File: src/rtl/vending_machine_multi_pkg.sv
// Shared types and coin constants for the multi-product vending controller.
package vending_pkg;

  typedef enum logic [1:0] {
    ST_IDLE    = 2'd0,
    ST_DELIVER = 2'd1,
    ST_CHANGE  = 2'd2
  } state_t;

  localparam logic [7:0] COIN_10  = 8'd10;
  localparam logic [7:0] COIN_20  = 8'd20;
  localparam logic [7:0] COIN_50  = 8'd50;
  localparam logic [7:0] COIN_100 = 8'd100;
  localparam logic [7:0] COIN_200 = 8'd200;

  function automatic logic is_valid_coin(input logic [7:0] c);
    return (c == COIN_10) || (c == COIN_20) || (c == COIN_50) ||
           (c == COIN_100) || (c == COIN_200);
  endfunction

endpackage

File: src/rtl/vending_machine_multi_if.sv
// Front-end / dispenser bundle of the vending controller.
interface vending_machine_multi_if #(
  parameter int SEL_W    = 3,
  parameter int CREDIT_W = 10,
  parameter int STOCK_W  = 4
);
  // No handshake: every input is a level sampled on each rising edge, every
  // pulse output is high for exactly one cycle; there is no back-pressure.
  logic [7:0]          coin_in;
  logic [SEL_W-1:0]    button_in;
  logic                cancel_in;
  logic                restock_in;
  logic [SEL_W-1:0]    restock_sel;
  logic [STOCK_W-1:0]  restock_qty;
  logic [SEL_W-1:0]    beverage_out;
  logic [7:0]          change_out;
  logic                coin_reject_out;
  logic                sold_out_out;
  logic [CREDIT_W-1:0] credit;
  logic [1:0]          state;

  modport master (
    output coin_in, button_in, cancel_in, restock_in, restock_sel, restock_qty,
    input  beverage_out, change_out, coin_reject_out, sold_out_out, credit, state
  );

  modport slave (
    input  coin_in, button_in, cancel_in, restock_in, restock_sel, restock_qty,
    output beverage_out, change_out, coin_reject_out, sold_out_out, credit, state
  );
endinterface

File: src/rtl/vm_change_dispenser.sv
// Greedy change selection: largest real denomination not above the credit.
module vm_change_dispenser
  import vending_pkg::*;
#(
  parameter int CREDIT_W = 10
) (
  input  logic [CREDIT_W-1:0] i_credit,
  output logic [7:0]          o_coin
);
  logic [31:0] w_credit;
  assign w_credit = 32'(i_credit);

  always_comb begin
    o_coin = 8'd0;
    if (w_credit >= 32'(COIN_200))      o_coin = COIN_200;
    else if (w_credit >= 32'(COIN_100)) o_coin = COIN_100;
    else if (w_credit >= 32'(COIN_50))  o_coin = COIN_50;
    else if (w_credit >= 32'(COIN_20))  o_coin = COIN_20;
    else if (w_credit >= 32'(COIN_10))  o_coin = COIN_10;
  end
endmodule

File: src/rtl/vending_machine_multi.sv
// Multi-product vending controller: credit, per-product stock, delivery
// timing and greedy change return. All outputs come straight from flops.
module vending_machine_multi
  import vending_pkg::*;
#(
  parameter int NUM_PRODUCTS = 4,
  parameter int CREDIT_W     = 10,
  parameter logic [NUM_PRODUCTS*CREDIT_W-1:0] PRICE_TABLE =
    {10'd150, 10'd100, 10'd70, 10'd50},
  parameter int MAX_CREDIT     = 500,
  parameter int DELIVER_CYCLES = 3,
  parameter int STOCK_W        = 4,
  parameter int INIT_STOCK     = 5
) (
  input logic clk,
  input logic rst,
  vending_machine_multi_if.slave bus
);
  localparam int SEL_W = $clog2(NUM_PRODUCTS + 1);
  localparam int CNT_W = (DELIVER_CYCLES > 1) ? $clog2(DELIVER_CYCLES) : 1;
  localparam logic [CNT_W-1:0] LAST_CNT = CNT_W'(DELIVER_CYCLES - 1);
  localparam int SUM_W = CREDIT_W + 9;
  localparam logic [STOCK_W:0] STOCK_MAX = {1'b0, {STOCK_W{1'b1}}};

  state_t              r_state, w_next_state;
  logic [CREDIT_W-1:0] r_credit, w_next_credit;
  logic [CNT_W-1:0]    r_cnt, w_next_cnt;
  logic [SEL_W-1:0]    r_sel, w_next_sel;
  logic [STOCK_W-1:0]  r_stock [NUM_PRODUCTS];
  logic [STOCK_W:0]    w_stock_sum [NUM_PRODUCTS];
  logic [SEL_W-1:0]    r_bev, w_next_bev;
  logic [7:0]          r_change, w_next_change;
  logic                r_reject, w_next_reject;
  logic                r_sold, w_next_sold;
  logic [7:0]          w_greedy;
  logic [CREDIT_W-1:0] w_price;
  logic                w_stock_zero, w_btn_valid, w_coin_fits;
  logic                w_sale, w_sold_out, w_coin_taken;

  vm_change_dispenser #(.CREDIT_W(CREDIT_W)) u_change (
    .i_credit(r_credit),
    .o_coin  (w_greedy)
  );

  assign w_btn_valid = (bus.button_in != '0) && (32'(bus.button_in) <= 32'(NUM_PRODUCTS));
  assign w_coin_fits = (SUM_W'(r_credit) + SUM_W'(bus.coin_in)) <= SUM_W'(MAX_CREDIT);

  always_comb begin
    w_price      = '0;
    w_stock_zero = 1'b0;
    for (int k = 0; k < NUM_PRODUCTS; k++) begin
      if (bus.button_in == SEL_W'(k + 1)) begin
        w_price      = PRICE_TABLE[k*CREDIT_W +: CREDIT_W];
        w_stock_zero = (r_stock[k] == '0);
      end
    end
  end

  always_comb begin
    w_next_state  = r_state;
    w_next_credit = r_credit;
    w_next_cnt    = r_cnt;
    w_next_sel    = r_sel;
    w_sale        = 1'b0;
    w_sold_out    = 1'b0;
    w_coin_taken  = 1'b0;
    case (r_state)
      ST_IDLE: begin
        // Cancel outranks the button, which outranks the coin slot.
        if (bus.cancel_in) begin
          if (r_credit != '0) begin
            w_next_state  = ST_CHANGE;
            w_next_credit = r_credit - CREDIT_W'(w_greedy);
          end
        end else if (bus.button_in != '0) begin
          if (w_btn_valid) begin
            if (w_stock_zero) begin
              w_sold_out = 1'b1;
            end else if (r_credit >= w_price) begin
              w_sale        = 1'b1;
              w_next_credit = r_credit - w_price;
              w_next_sel    = bus.button_in;
              w_next_cnt    = '0;
              w_next_state  = ST_DELIVER;
            end
          end
        end else if (is_valid_coin(bus.coin_in) && w_coin_fits) begin
          w_coin_taken  = 1'b1;
          w_next_credit = r_credit + CREDIT_W'(bus.coin_in);
        end
      end
      ST_DELIVER: begin
        if (r_cnt == LAST_CNT) begin
          if (r_credit != '0) begin
            w_next_state  = ST_CHANGE;
            w_next_credit = r_credit - CREDIT_W'(w_greedy);
          end else begin
            w_next_state = ST_IDLE;
          end
        end else begin
          w_next_cnt = r_cnt + 1'b1;
        end
      end
      ST_CHANGE: begin
        if (r_credit == '0) w_next_state = ST_IDLE;
        else                w_next_credit = r_credit - CREDIT_W'(w_greedy);
      end
      default: w_next_state = ST_IDLE;
    endcase
  end

  always_comb begin
    w_next_bev = '0;
    if ((w_next_state == ST_DELIVER) && (w_next_cnt == LAST_CNT)) w_next_bev = w_next_sel;
    w_next_change = (w_next_state == ST_CHANGE) ? w_greedy : 8'd0;
    w_next_reject = (bus.coin_in != 8'd0) && !w_coin_taken;
    w_next_sold   = w_sold_out;
  end

  // A sale and a restock on the same product combine before saturation.
  always_comb begin
    for (int k = 0; k < NUM_PRODUCTS; k++) begin
      w_stock_sum[k] = {1'b0, r_stock[k]}
        - ((w_sale && (w_next_sel == SEL_W'(k + 1))) ? (STOCK_W + 1)'(1) : '0)
        + ((bus.restock_in && (bus.restock_sel == SEL_W'(k + 1))) ?
           {1'b0, bus.restock_qty} : '0);
    end
  end

  always_ff @(posedge clk) begin
    if (!rst) begin
      r_state  <= ST_IDLE;
      r_credit <= '0;
      r_cnt    <= '0;
      r_sel    <= '0;
      r_bev    <= '0;
      r_change <= 8'd0;
      r_reject <= 1'b0;
      r_sold   <= 1'b0;
      for (int k = 0; k < NUM_PRODUCTS; k++) r_stock[k] <= STOCK_W'(INIT_STOCK);
    end else begin
      r_state  <= w_next_state;
      r_credit <= w_next_credit;
      r_cnt    <= w_next_cnt;
      r_sel    <= w_next_sel;
      r_bev    <= w_next_bev;
      r_change <= w_next_change;
      r_reject <= w_next_reject;
      r_sold   <= w_next_sold;
      for (int k = 0; k < NUM_PRODUCTS; k++) begin
        r_stock[k] <= (w_stock_sum[k] > STOCK_MAX) ? {STOCK_W{1'b1}} : w_stock_sum[k][STOCK_W-1:0];
      end
    end
  end

  assign bus.beverage_out    = r_bev;
  assign bus.change_out      = r_change;
  assign bus.coin_reject_out = r_reject;
  assign bus.sold_out_out    = r_sold;
  assign bus.credit          = r_credit;
  assign bus.state           = r_state;
endmodule

File: src/flat_wrapper.sv
// flat-port wrapper written by rule: the top's interface ports become plain ports
module vending_machine_multi_flat import vending_pkg::*;
#(
  parameter int NUM_PRODUCTS = 4,
  parameter int CREDIT_W     = 10,
  parameter logic [NUM_PRODUCTS*CREDIT_W-1:0] PRICE_TABLE =
    {10'd150, 10'd100, 10'd70, 10'd50},
  parameter int MAX_CREDIT     = 500,
  parameter int DELIVER_CYCLES = 3,
  parameter int STOCK_W        = 4,
  parameter int INIT_STOCK     = 5
)
  (clk, rst, bus_coin_in, bus_button_in, bus_cancel_in, bus_restock_in, bus_restock_sel, bus_restock_qty, bus_beverage_out, bus_change_out, bus_coin_reject_out, bus_sold_out_out, bus_credit, bus_state);
  vending_machine_multi_if #(.SEL_W(3), .CREDIT_W(CREDIT_W), .STOCK_W(STOCK_W)) bus_i ();
  input logic clk;
  input logic rst;
  input wire logic [$bits(bus_i.coin_in)-1:0] bus_coin_in;
  input wire logic [$bits(bus_i.button_in)-1:0] bus_button_in;
  input wire logic [$bits(bus_i.cancel_in)-1:0] bus_cancel_in;
  input wire logic [$bits(bus_i.restock_in)-1:0] bus_restock_in;
  input wire logic [$bits(bus_i.restock_sel)-1:0] bus_restock_sel;
  input wire logic [$bits(bus_i.restock_qty)-1:0] bus_restock_qty;
  output wire logic [$bits(bus_i.beverage_out)-1:0] bus_beverage_out;
  output wire logic [$bits(bus_i.change_out)-1:0] bus_change_out;
  output wire logic [$bits(bus_i.coin_reject_out)-1:0] bus_coin_reject_out;
  output wire logic [$bits(bus_i.sold_out_out)-1:0] bus_sold_out_out;
  output wire logic [$bits(bus_i.credit)-1:0] bus_credit;
  output wire logic [$bits(bus_i.state)-1:0] bus_state;
  assign bus_i.coin_in = bus_coin_in;
  assign bus_i.button_in = bus_button_in;
  assign bus_i.cancel_in = bus_cancel_in;
  assign bus_i.restock_in = bus_restock_in;
  assign bus_i.restock_sel = bus_restock_sel;
  assign bus_i.restock_qty = bus_restock_qty;
  assign bus_beverage_out = bus_i.beverage_out;
  assign bus_change_out = bus_i.change_out;
  assign bus_coin_reject_out = bus_i.coin_reject_out;
  assign bus_sold_out_out = bus_i.sold_out_out;
  assign bus_credit = bus_i.credit;
  assign bus_state = bus_i.state;
  vending_machine_multi #(.NUM_PRODUCTS(NUM_PRODUCTS), .CREDIT_W(CREDIT_W), .PRICE_TABLE(PRICE_TABLE), .MAX_CREDIT(MAX_CREDIT), .DELIVER_CYCLES(DELIVER_CYCLES), .STOCK_W(STOCK_W), .INIT_STOCK(INIT_STOCK)) u_core (.clk(clk), .rst(rst), .bus(bus_i));
endmodule
File: config.mk
export PLATFORM = ihp-sg13g2
export DESIGN_NAME = vending_machine_multi_flat
export DESIGN_NICKNAME = d
export VERILOG_FILES = /design/src/rtl/vending_machine_multi_pkg.sv /design/src/rtl/vending_machine_multi_if.sv /design/src/rtl/vm_change_dispenser.sv /design/src/rtl/vending_machine_multi.sv /design/src/flat_wrapper.sv
export SDC_FILE = /design/constraint.sdc
export NUM_CORES = 1
export LEC_CHECK = 0
export ABC_AREA = 0
export BUFFER_PORTS_ARGS = -buffer_cell sg13g2_buf_2
export CORE_MARGIN = 20
export CORE_UTILIZATION = 57
export DETAILED_ROUTE_END_ITERATION = 6
export MAX_ROUTING_LAYER = Metal4
export PLACE_DENSITY = 0.78
export SYNTH_ARGS = -nofsm -noshare
export SYNTH_HDL_FRONTEND = slang
export SYNTH_SLANG_ARGS = --single-unit
File: constraint.sdc
create_clock -name clk -period 2 [get_ports clk]
set_clock_uncertainty 0.05 [all_clocks]
set_input_delay 0.1 -clock clk [delete_from_list [all_inputs] [get_ports clk]]
set_output_delay 0.1 -clock clk [all_outputs]
set_load 0.02 [all_outputs]
* After elaboration in Yosys (flattened, before gate mapping)
Memories as Yosys holds them, arrays and structs flattened.
Index checks and enable logic that the tools add are counted.
** Cells by class
- Add/subtract/negate cells :: 13
- Reductions and logical operators :: 31
- Eq/ne operators :: 29
- Order comparisons :: 12
- Mux-type cells :: 75
- Bitwise logic cells :: 8
** Operator list (number)
- 10-bit 2-to-1 mux :: 9
- 4-bit 2-to-1 mux :: 13
- 2-bit 2-to-1 mux :: 15
- 10-bit case mux with 3 select lines :: 1
- 1-bit 2-to-1 mux :: 21
- 7-bit 2-to-1 mux :: 3
- 5-bit adder :: 4
- 5-bit by 4-bit greater-than comparator with 1-bit output (second input constant) :: 4
- 10-bit by 8-bit subtractor with 10-bit output :: 2
- 4-bit by 5-bit subtractor with 5-bit output :: 4
- 19-bit by 9-bit less-or-equal comparator with 1-bit output (second input constant) :: 1
- 3-bit by 2-bit == test with 1-bit output (second input constant) :: 6
- 3-bit 2-to-1 mux :: 6
- 4-bit logical NOT :: 4
- 8-bit 2-to-1 mux :: 2
- 1-bit logical AND :: 12
- 6-bit 2-to-1 mux :: 2
- 10-bit by 8-bit adder with 11-bit output :: 1
- 10-bit by 8-bit adder with 10-bit output :: 1
- 10-bit by 4-bit >= comparator with 1-bit output (second input constant) :: 1
- 10-bit by 5-bit >= comparator with 1-bit output (second input constant) :: 1
- 10-bit by 6-bit >= comparator with 1-bit output (second input constant) :: 1
- 10-bit by 7-bit >= comparator with 1-bit output (second input constant) :: 1
- 10-bit by 8-bit >= comparator with 1-bit output :: 1
- other kinds (32) :: 52
** Storage, ports and cells
- Bits in registers :: 30
- Input bits :: 22
- RAM bits :: 16
- Word-level logic and storage cells :: 177
- Memories :: 1
- Output and inout bits :: 25
** Memory list
- u_core.r_stock :: words 4, width 4, rd ports 4, clocked after memory_dff 0, write ports 4, RTL line vending_machine_multi.sv:29 : logic [STOCK_W-1:0] r_stock [NUM_PRODUCTS];

* Longest topological paths before layout
Gate-level depths: netlist of run 1.
- Depth in word-level cells :: 20
- Depth in mapped cells :: 15
- Depth with buffers taken out :: 10

* Modules after synthesis
A second synthesis of run 1 with hierarchy kept.
** Unflattened totals
- Cell total of the unflattened synthesis :: 791
- Area total of the unflattened synthesis :: 9495.6 µm²
** Modules (own cells, without submodules)
- vending_machine_multi :: cells each 761, times used 1, area an instance 9225.3 µm²
- vm_change_dispenser :: cells each 30, times used 1, area an instance 270.3 µm²

* Worst setup path before layout of run 1
No wires, ideal clock.
- Path type :: reg-to-reg
- From :: reg u_core.r_credit[1], in the netlist u_core.bus.credit[1]
- To :: reg u_core.r_credit[8], in the netlist u_core.bus.credit[8]
- Slack :: -0.048 ns
- Stages on the path, launching flop included :: 15
- Data required time :: 1.828 ns
- Setup time :: 0.122 ns
- Arrival time :: 1.876 ns
- Cells stage by stage :: dfrbpq_1 > buf_4 > a22oi_1 > buf_2 > a221oi_1 > or3_1 > buf_2 > a221oi_1 > o21ai_1 > and4_1 > or4_1 > a21o_1 > buf_4 > a21oi_2 > mux2_1
** On the way
- Word-level cells in the longest chain between the ends :: 10
** Ends and longest elaborated chain
- start: declaration :: RTL line vending_machine_multi.sv:26 : logic [CREDIT_W-1:0] r_credit, w_next_credit;
- start signal: assignment :: RTL line vending_machine_multi.sv:143 : r_credit <= w_next_credit;
- 10-bit by 4-bit >= comparator with 1-bit output :: RTL line vm_change_dispenser.sv:19 : else if (w_credit >= 32'(COIN_10)) o_coin = COIN_10;
- 4-bit 2-to-1 mux :: RTL line vm_change_dispenser.sv:19
- 5-bit 2-to-1 mux :: RTL line vm_change_dispenser.sv:18 : else if (w_credit >= 32'(COIN_20)) o_coin = COIN_20;
- 6-bit 2-to-1 mux :: RTL line vm_change_dispenser.sv:17 : else if (w_credit >= 32'(COIN_50)) o_coin = COIN_50;
- 7-bit 2-to-1 mux :: RTL line vm_change_dispenser.sv:16 : else if (w_credit >= 32'(COIN_100)) o_coin = COIN_100;
- 8-bit 2-to-1 mux :: RTL line vm_change_dispenser.sv:15 : if (w_credit >= 32'(COIN_200)) o_coin = COIN_200;
- 10-bit by 8-bit subtractor with 10-bit output :: RTL line vending_machine_multi.sv:73, vending_machine_multi.sv:96, vending_machine_multi.sv:106
- 10-bit 2-to-1 mux :: RTL line vending_machine_multi.sv:71, vending_machine_multi.sv:94
- 10-bit 2-to-1 mux (on tied branches) :: RTL line vending_machine_multi.sv:93, vending_machine_multi.sv:70
- 10-bit case mux with 3 select lines :: RTL line vending_machine_multi.sv:67 : case (r_state)
Parallel ways exist; a longest one is shown, timed or not. The select of a mux whose other input is x is not followed.
A chain may end at the register's enable or synchronous reset.

* Worst setup path after layout of run 1
- From :: reg u_core.r_credit[2], in the netlist u_core.bus.credit[2]
- To :: reg u_core.r_credit[9], in the netlist u_core.bus.credit[9]
The elaborated chain is that of the path after synthesis.

==> metrics.cfg, run 1 <==
[outcome]
outcome = complete, but fails checks
violations = setup timing

[clocking]
clkSinkCount = 45
numCtsBuffers = 9
postCtsHoldBufs = 0
cts_max_level = 3
cts_tree = done
cts_root_buffer = buf_4
clockBufferDepth = 2
worstSkewPairLatency_ns = 0.23
clk_pin_slew_ns = 0.06

[global_route]
antenna_found_initial = 0
top_usage_layer = Metal2
grt_max_degree = 9
gr-total-overflow = 0
grt_util_metal2_pct = 26.13
use_metal4_pct = 0.2528
grt_pass1_vias = 6297
grtUsagemetal3_pct = 18.08
grt_usage_pct = 15.12
grt_pass1_wl_mm = 37.49

[setup_path]
critPathMaxFanout = 6
cp_common_cell = a221oi_1
ff2ff_setup_slack_ns = -0.15
worstPathCellList = buf_8 -> nand2_1 -> a221oi_1 -> or3_1 -> a221oi_1 -> buf_1 -> o21ai_1 -> nand4_1 -> a221oi_1 -> a21o_1 -> buf_8 -> buf_1 -> nand2_1 -> a21oi_1
cp-start-kind = flop
cp_slowest_stage_delay_ns = 0.24
required_ns = 2.05
cp_num_buf_inv = 4
worst_ep_arrival_time_ns = 2.20
crit_slowest_cell = dfrbpq_2
path_class = reg -> reg
crit_family = compound AO/OA/AOI/OAI gates
end_kind = flop

[timing]
relSlewSlack_pct = 86.73
finalSetupViolCount = 17
fin_crit_ns = 2.150
slew_viol_final = 0
final.period_utilization_pct = 107.5
rsz0062_at_grt = true
setup_slack_ns = -0.1503
fin_hold_ws_ns = 0.03667
hold_viol = 0
drv_fanout = 0
worst_pin_slew_ns = 0.3327
max_freq_mhz = 465.0

[floorplanning]
rows = 33
die_w_um = 170.5
core_um2 = 16230
nWellTaps = 0
die_h_um = 170.5
die-area_um2 = 29080
initial_core_util_pct = 59.86
ios = 47

[yosys]
synth_top_cell_by_area = dfrbpq_1
yosysMostFrequentCell = o21ai_1
ys_seq_area_share_pct = 22.70
ys_ff_latch = 45
ys_types = 38
synthesis.area_um2 = 9712
synth_top_area_share_pct = 22.70
synth_cells = 824
synth_commonest_cells = o21ai_1 (83), nor2_1 (81), nand2_1 (78), a21oi_1 (76), buf_1 (73)
synth.area.top_cells = dfrbpq_1 (23%), o21ai_1 (7.8%), a21oi_1 (7.1%)
avgSynthCellArea_um2 = 11.79
ys.warnings.count = 1
postSynth.topFlopCell = dfrbpq_1

[pwr]
ir_drop_mv = 9.175
p_leak_nw = 363.2
p_per_area_nw_per_um2 = 410.6

[place]
gp_congestion = 0.6913
pre_cts_ws_ns = -0.06554
port_buffers = 45
dpl.hpwl_mm = 18.44

[detailed_routing]
ant_nets = 0
drc = 0
wl_per_cell_um = 23.67
viasPerCell = 6.450
wirelength_mm = 23.69
route.vias.total = 6456
drt_first_pass_iters = 4
drt_iter0_drc = 472

[final_layout]
multiInputGateArea_um2 = 6526
synthToLayoutAreaGrowth_pct = 15.39
num_antenna_cells = 0
layout.area.seq_um2 = 2212
drive_above_1_share_pct = 10.09
nets = 1018
fill_cells = 871

[run]
maxCapViolations = 0

[hold_path]
hold_class = in -> reg

report_power, final:
group / total (mW) / switching [mW] / internal (mW)
clock: 0.425 / 0.232 / 0.193
sequential: 1.53 / 0.116 / 1.41
combinational: 2.65 / 1.50 / 1.14
total: 4.60 / 1.85 / 2.75
final cells by class:
type | instances | share of cell area (%)
Clock inverter | 3 | 0.1457
Tie cell | 46 | 2.979
Timing Repair Buffer | 211 | 15.77
Sequential cell | 45 | 19.73
Inverter | 32 | 1.716
Multi-Input combinational cell | 651 | 58.23
Clock buffer | 13 | 1.425
timing repair:
| item | 4_1_cts | 5_1_grt |
|---|---|---|
| resized for setup | 8 | 23 |
| pin swaps | 12 | 30 |
| setup buffers | 8 | 21 |
| endpoints found under the setup margin | 21 | 24 |
worst min-delay path: stages:
cell and delay [ns]:
buf_2 0.09, o21ai_1 0.06, nor2b_1 0.03
per-layer routing:
metal	vias up	wire [um]	part of all wire (%)
Metal1	3192	-	-
Metal5	-	0	0
Metal3	328	10970	46
Metal4	0	1504	6.3
Metal2	2936	11210	47
flip-flops by register name (all words and copies together) (netlist names):
name,cells
u_core.r_stock,16
u_core.bus.credit,10
u_core.bus.change_out,7
u_core.bus.beverage_out,3
u_core.r_sel,3
u_core.bus.state,2
u_core.r_cnt,2
u_core.bus.coin_reject_out,1
u_core.bus.sold_out_out,1
placed cells by master, fill, tap and decap left out, types with 5 or more instances in the layout:
| master | netlist | layout |
|---|---|---|
| nand3b_1 | 11 | 11 |
| buf_1 | 73 | 147 |
| buf_4 | 10 | 11 |
| or4_1 | 8 | 8 |
| nor3_1 | 30 | 27 |
| mux2_1 | 11 | 11 |
| and2_1 | 27 | 27 |
| nor3_2 | 2 | 5 |
| tiehi | 1 | 45 |
| nor4_1 | 11 | 10 |
| inv_1 | 29 | 31 |
| nand2b_1 | 16 | 16 |
| a21o_1 | 19 | 19 |
| buf_2 | 9 | 59 |
| o21ai_1 | 83 | 83 |
| xor2_1 | 8 | 8 |
| nand2_1 | 78 | 78 |
| dfrbpq_1 | 45 | 41 |
| and4_1 | 5 | 5 |
| nor2_1 | 81 | 80 |
| or3_1 | 6 | 6 |
| nand4_1 | 15 | 15 |
| nor2b_1 | 23 | 23 |
| or2_1 | 20 | 20 |
| nand3_1 | 33 | 33 |
| and3_1 | 10 | 10 |
| buf_8 | 0 | 7 |
| a22oi_1 | 20 | 20 |
| a221oi_1 | 22 | 22 |
| a21oi_2 | 2 | 7 |
| a21oi_1 | 76 | 71 |
| xnor2_1 | 30 | 30 |
path summary, 6_finish.rpt:
path                                           start              endpoint  depth (start not counted)
worst max-delay path            u_core.bus.credit[2]  u_core.bus.credit[9]                         14
worst min-delay path                             rst       u_core.r_cnt[0]                          3
worst max register to register  u_core.bus.credit[2]  u_core.bus.credit[9]                         14
worst min register to register       u_core.r_sel[2]       u_core.r_sel[2]                          2
metrics by stage:
| stage | utilization, % | setup TNS [ns] | total power [mW] | cell area [um^2] | instances |
|---|---|---|---|---|---|
| 2_1_floorplan | - | 0 | 3.233 | 10040 | 868 |
| 3_3_place_gp | 65.60 | 0 | 3.816 | 10650 | 956 |
| 3_5_place_dp | 65.60 | -0.5169 | 3.874 | 10650 | 956 |
| 4_1_cts | 67.27 | -0.01027 | 4.359 | 10920 | 980 |
| 5_1_grt | 69.07 | -4.049 | 4.902 | 11210 | 1001 |
| 6_report | 69.07 | -1.222 | 4.602 | 11210 | 1001 |
cell families after synthesis:
logic type	after synthesis	share of synthesized area [%]
AOI/OAI and AO/OA	222	23.16
xor gates and xnor gates	38	5.680
buffers and inverters	126	10.61
DFF	45	22.70
muxes	13	2.840
other	2	0.1495
and+or+nand+nor	378	34.86
(Power assumes the default switching activity.)
==> run 2, diff against run 1 <==
--- a/config.mk
+++ b/config.mk
@@ -8,10 +8,11 @@
 export ABC_AREA = 0
 export BUFFER_PORTS_ARGS = -buffer_cell sg13g2_buf_2
 export CORE_MARGIN = 20
-export CORE_UTILIZATION = 57
+export CORE_UTILIZATION = 58
+export CTS_BUF_LIST = sg13g2_buf_4
 export DETAILED_ROUTE_END_ITERATION = 6
 export MAX_ROUTING_LAYER = Metal4
-export PLACE_DENSITY = 0.78
+export PLACE_DENSITY_LB_ADDON = 0.1
 export SYNTH_ARGS = -nofsm -noshare
 export SYNTH_HDL_FRONTEND = slang
 export SYNTH_SLANG_ARGS = --single-unit
==> run 2 against run 1 <==
The run still ends with setup timing unresolved; first-iteration DRC count shrank 11%; hold slack lost 0.017 ns; core utilization grew 1.3 points; cell count grew 1.1%; critical path depth is the same; die area shrank 1.3%; clock-buffer cell count shrank 4; sequential share of layout area shrank 0.22 points; critical endpoint is now u_core.bus.credit[4].
==> metrics.cfg, run 2 (same netlist as run 1, synthesis figures left out) <==
[timing]
drv_fanout = 0  ; unchanged
rsz0062_at_grt = true
relSlewSlack_pct = 85.86  ; -0.87 points
fin_crit_ns = 2.051  ; -0.09971 ns
hold_viol = 0  ; unchanged
max_freq_mhz = 487.7  ; +4.9%
fin_hold_ws_ns = 0.02009  ; -0.01658 ns
setup_slack_ns = -0.05064  ; +0.09971 ns
slew_viol_final = 0  ; unchanged
worst_pin_slew_ns = 0.3545  ; +0.02184 ns
final.period_utilization_pct = 102.5  ; -5.0 points
finalSetupViolCount = 12  ; -5

[detailed_routing]
ant_nets = 0  ; unchanged
viasPerCell = 6.412  ; -0.58%
drt_first_pass_iters = 5  ; +1
wirelength_mm = 24.05  ; +1.5%
wl_per_cell_um = 23.76  ; +0.41%
drt_iter0_drc = 420  ; -11%
route.vias.total = 6489  ; +0.51%
drc = 0  ; unchanged

[setup_path]
cp_slowest_stage_delay_ns = 0.24  ; about the same
critPathMaxFanout = 7  ; +1
required_ns = 2.06  ; about the same
path_class = reg -> reg
ff2ff_setup_slack_ns = -0.05  ; +0.10 ns
crit_family = compound AO/OA/AOI/OAI gates
crit_slowest_cell = dfrbpq_2
worstPathCellList = buf_2 -> nand2_2 -> a221oi_1 -> or3_1 -> a221oi_1 -> buf_1 -> o21ai_1 -> nand4_1 -> a221oi_1 -> a21o_2 -> buf_1 -> buf_2 -> o21ai_1 -> o21ai_1
worst_ep_arrival_time_ns = 2.11  ; -0.09 ns
cp-startpoint = u_core.bus.credit[2]
end_kind = flop
cp_num_buf_inv = 4  ; unchanged
cp-start-kind = flop
reg2reg_from = u_core.bus.credit[2]

[floorplanning]
initial_core_util_pct = 60.30  ; +0.45 points
nWellTaps = 0  ; unchanged
die_w_um = 169.4  ; -0.66%
core_um2 = 16110  ; -0.74%
die-area_um2 = 28700  ; -1.3%
die_h_um = 169.4  ; -0.66%
rows = 33  ; unchanged
ios = 47  ; unchanged

[place]
port_buffers = 45  ; unchanged
gp_congestion = 0.6627  ; -4.1%
dpl.hpwl_mm = 18.58  ; +0.76%

[hold_path]
hp-start = rst
hold_class = in -> reg

[final_layout]
num_antenna_cells = 0  ; unchanged
layout.area.seq_um2 = 2212  ; unchanged
drive_above_1_share_pct = 12.35  ; +2.3 points
multiInputGateArea_um2 = 6606  ; +1.2%
largest_reg_flops = 16  ; unchanged
nets = 1029  ; +1.1%
top_register = u_core.r_stock
final_cell_mix = buf_1 (145), o21ai_1 (83), nor2_1 (78), nand2_1 (76), buf_2 (71)
final_core_util_pct = 70.38  ; +1.3 points
final_common_cell = buf_1
synthToLayoutAreaGrowth_pct = 16.72
fill_cells = 873  ; +0.23%

[pwr]
power_frac_seq_pct = 33.0  ; -0.2 points
switching_share_pct = 41.13  ; +0.86 points
power.total_mw = 4.599  ; about the same
p_leak_nw = 342.6  ; -5.7%
p_per_area_nw_per_um2 = 405.7  ; -1.2%
switchingPower_mw = 1.892  ; +2.1%
intPower_mw = 2.707  ; -1.5%
p_comb_share_pct = 57.6  ; about the same
ir_drop_mv = 7.982  ; -13%
pwr-share-clk_pct = 9.4  ; +0.2 points

[clocking]
clk_pin_slew_ns = 0.06  ; about the same
worstSkewPairLatency_ns = 0.24  ; about the same
cts_tree = done
cts_root_buffer = buf_4
clkSinkCount = 45  ; unchanged
cts_max_level = 3  ; unchanged
clockBufferDepth = 2  ; unchanged
numCtsBuffers = 9  ; unchanged

[global_route]
grt_pass1_vias = 6238  ; -0.94%
grt_usage_pct = 15.40  ; +0.28 points
grt_pass1_wl_mm = 37.78  ; +0.77%
antenna_found_initial = 0  ; unchanged
gr-total-overflow = 0  ; unchanged
grt_max_degree = 9  ; unchanged

[outcome]
outcome = complete, but fails checks
violations = setup timing

[run]
maxCapViolations = 0  ; unchanged

==> run 2: routing by layer <==
metal | vias to the layer above | GRT usage, % | wire length, um
Metal2 | 2909 | 26.48 | 11110
Metal1 | 3216 | - | -
Metal3 | 364 | 18.30 | 11150
Metal5 | - | - | 0
Metal4 | 0 | 0.4976 | 1790
==> run 2: layout make-up <==
cell class / count / area share [%]
multi-input cells: 651 / 58.27
flip-flops and latches: 45 / 19.51
repair buffers: 222 / 16.13
tie cells: 46 / 2.945
inverters: 32 / 1.649
clock buffers: 9 / 1.152
clock inverters: 7 / 0.3361
==> run 2: timing repair <==
action / 4_1_cts / 5_1_grt
endpoints found under the hold margin: 0 / 0
hold buffers: 0 / 0
pin swaps: 19 / 53
resized for setup: 7 / 43
setup endpoints to repair: 11 / 26
setup buffers: 10 / 27
==> run 2: metrics by stage <==
stage          area [um^2]  setup TNS [ns]  setup WS, ns  cells
6_report             11340         -0.1974      -0.05064   1012
2_1_floorplan        10040               0       0.01010    868
5_1_grt              11340          -2.187       -0.1519   1012
3_3_place_gp         10680       -0.001136     -0.001136    961
3_5_place_dp         10680         -0.1883      -0.07076    961
4_1_cts              10960               0     0.0001794    987
==> run 2: path summary, 6_finish.rpt <==
check / endpoint / depth (start not counted)
worst max register to register: u_core.bus.credit[4] / 14
worst min-delay path: u_core.r_cnt[0] / 3
worst min register to register: u_core.bus.beverage_out[1] / 2
worst max-delay path: u_core.bus.credit[4] / 14
==> run 2: power groups by stage <==
| stage | combinational, mW | sequential (mW) | clock, mW |
|---|---|---|---|
| 2_1_floorplan | 1.71 | 1.52 | 0 |
| 3_3_place_gp | 2.31 | 1.52 | 0 |
| 3_5_place_dp | 2.36 | 1.53 | 0 |
| 4_1_cts | 2.45 | 1.51 | 0.442 |
| 5_1_grt | 2.89 | 1.53 | 0.472 |
| 6_report | 2.65 | 1.52 | 0.434 |
==> run 2: worst register-to-register path, stage by stage (launching register included) <==
cell      delay (ns)
dfrbpq_2        0.24
buf_2           0.11
nand2_2         0.04
a221oi_1        0.22
or3_1           0.18
a221oi_1        0.12
buf_1           0.10
o21ai_1         0.09
nand4_1         0.16
a221oi_1        0.21
a21o_2          0.14
buf_1           0.09
buf_2           0.08
o21ai_1         0.06
o21ai_1         0.04
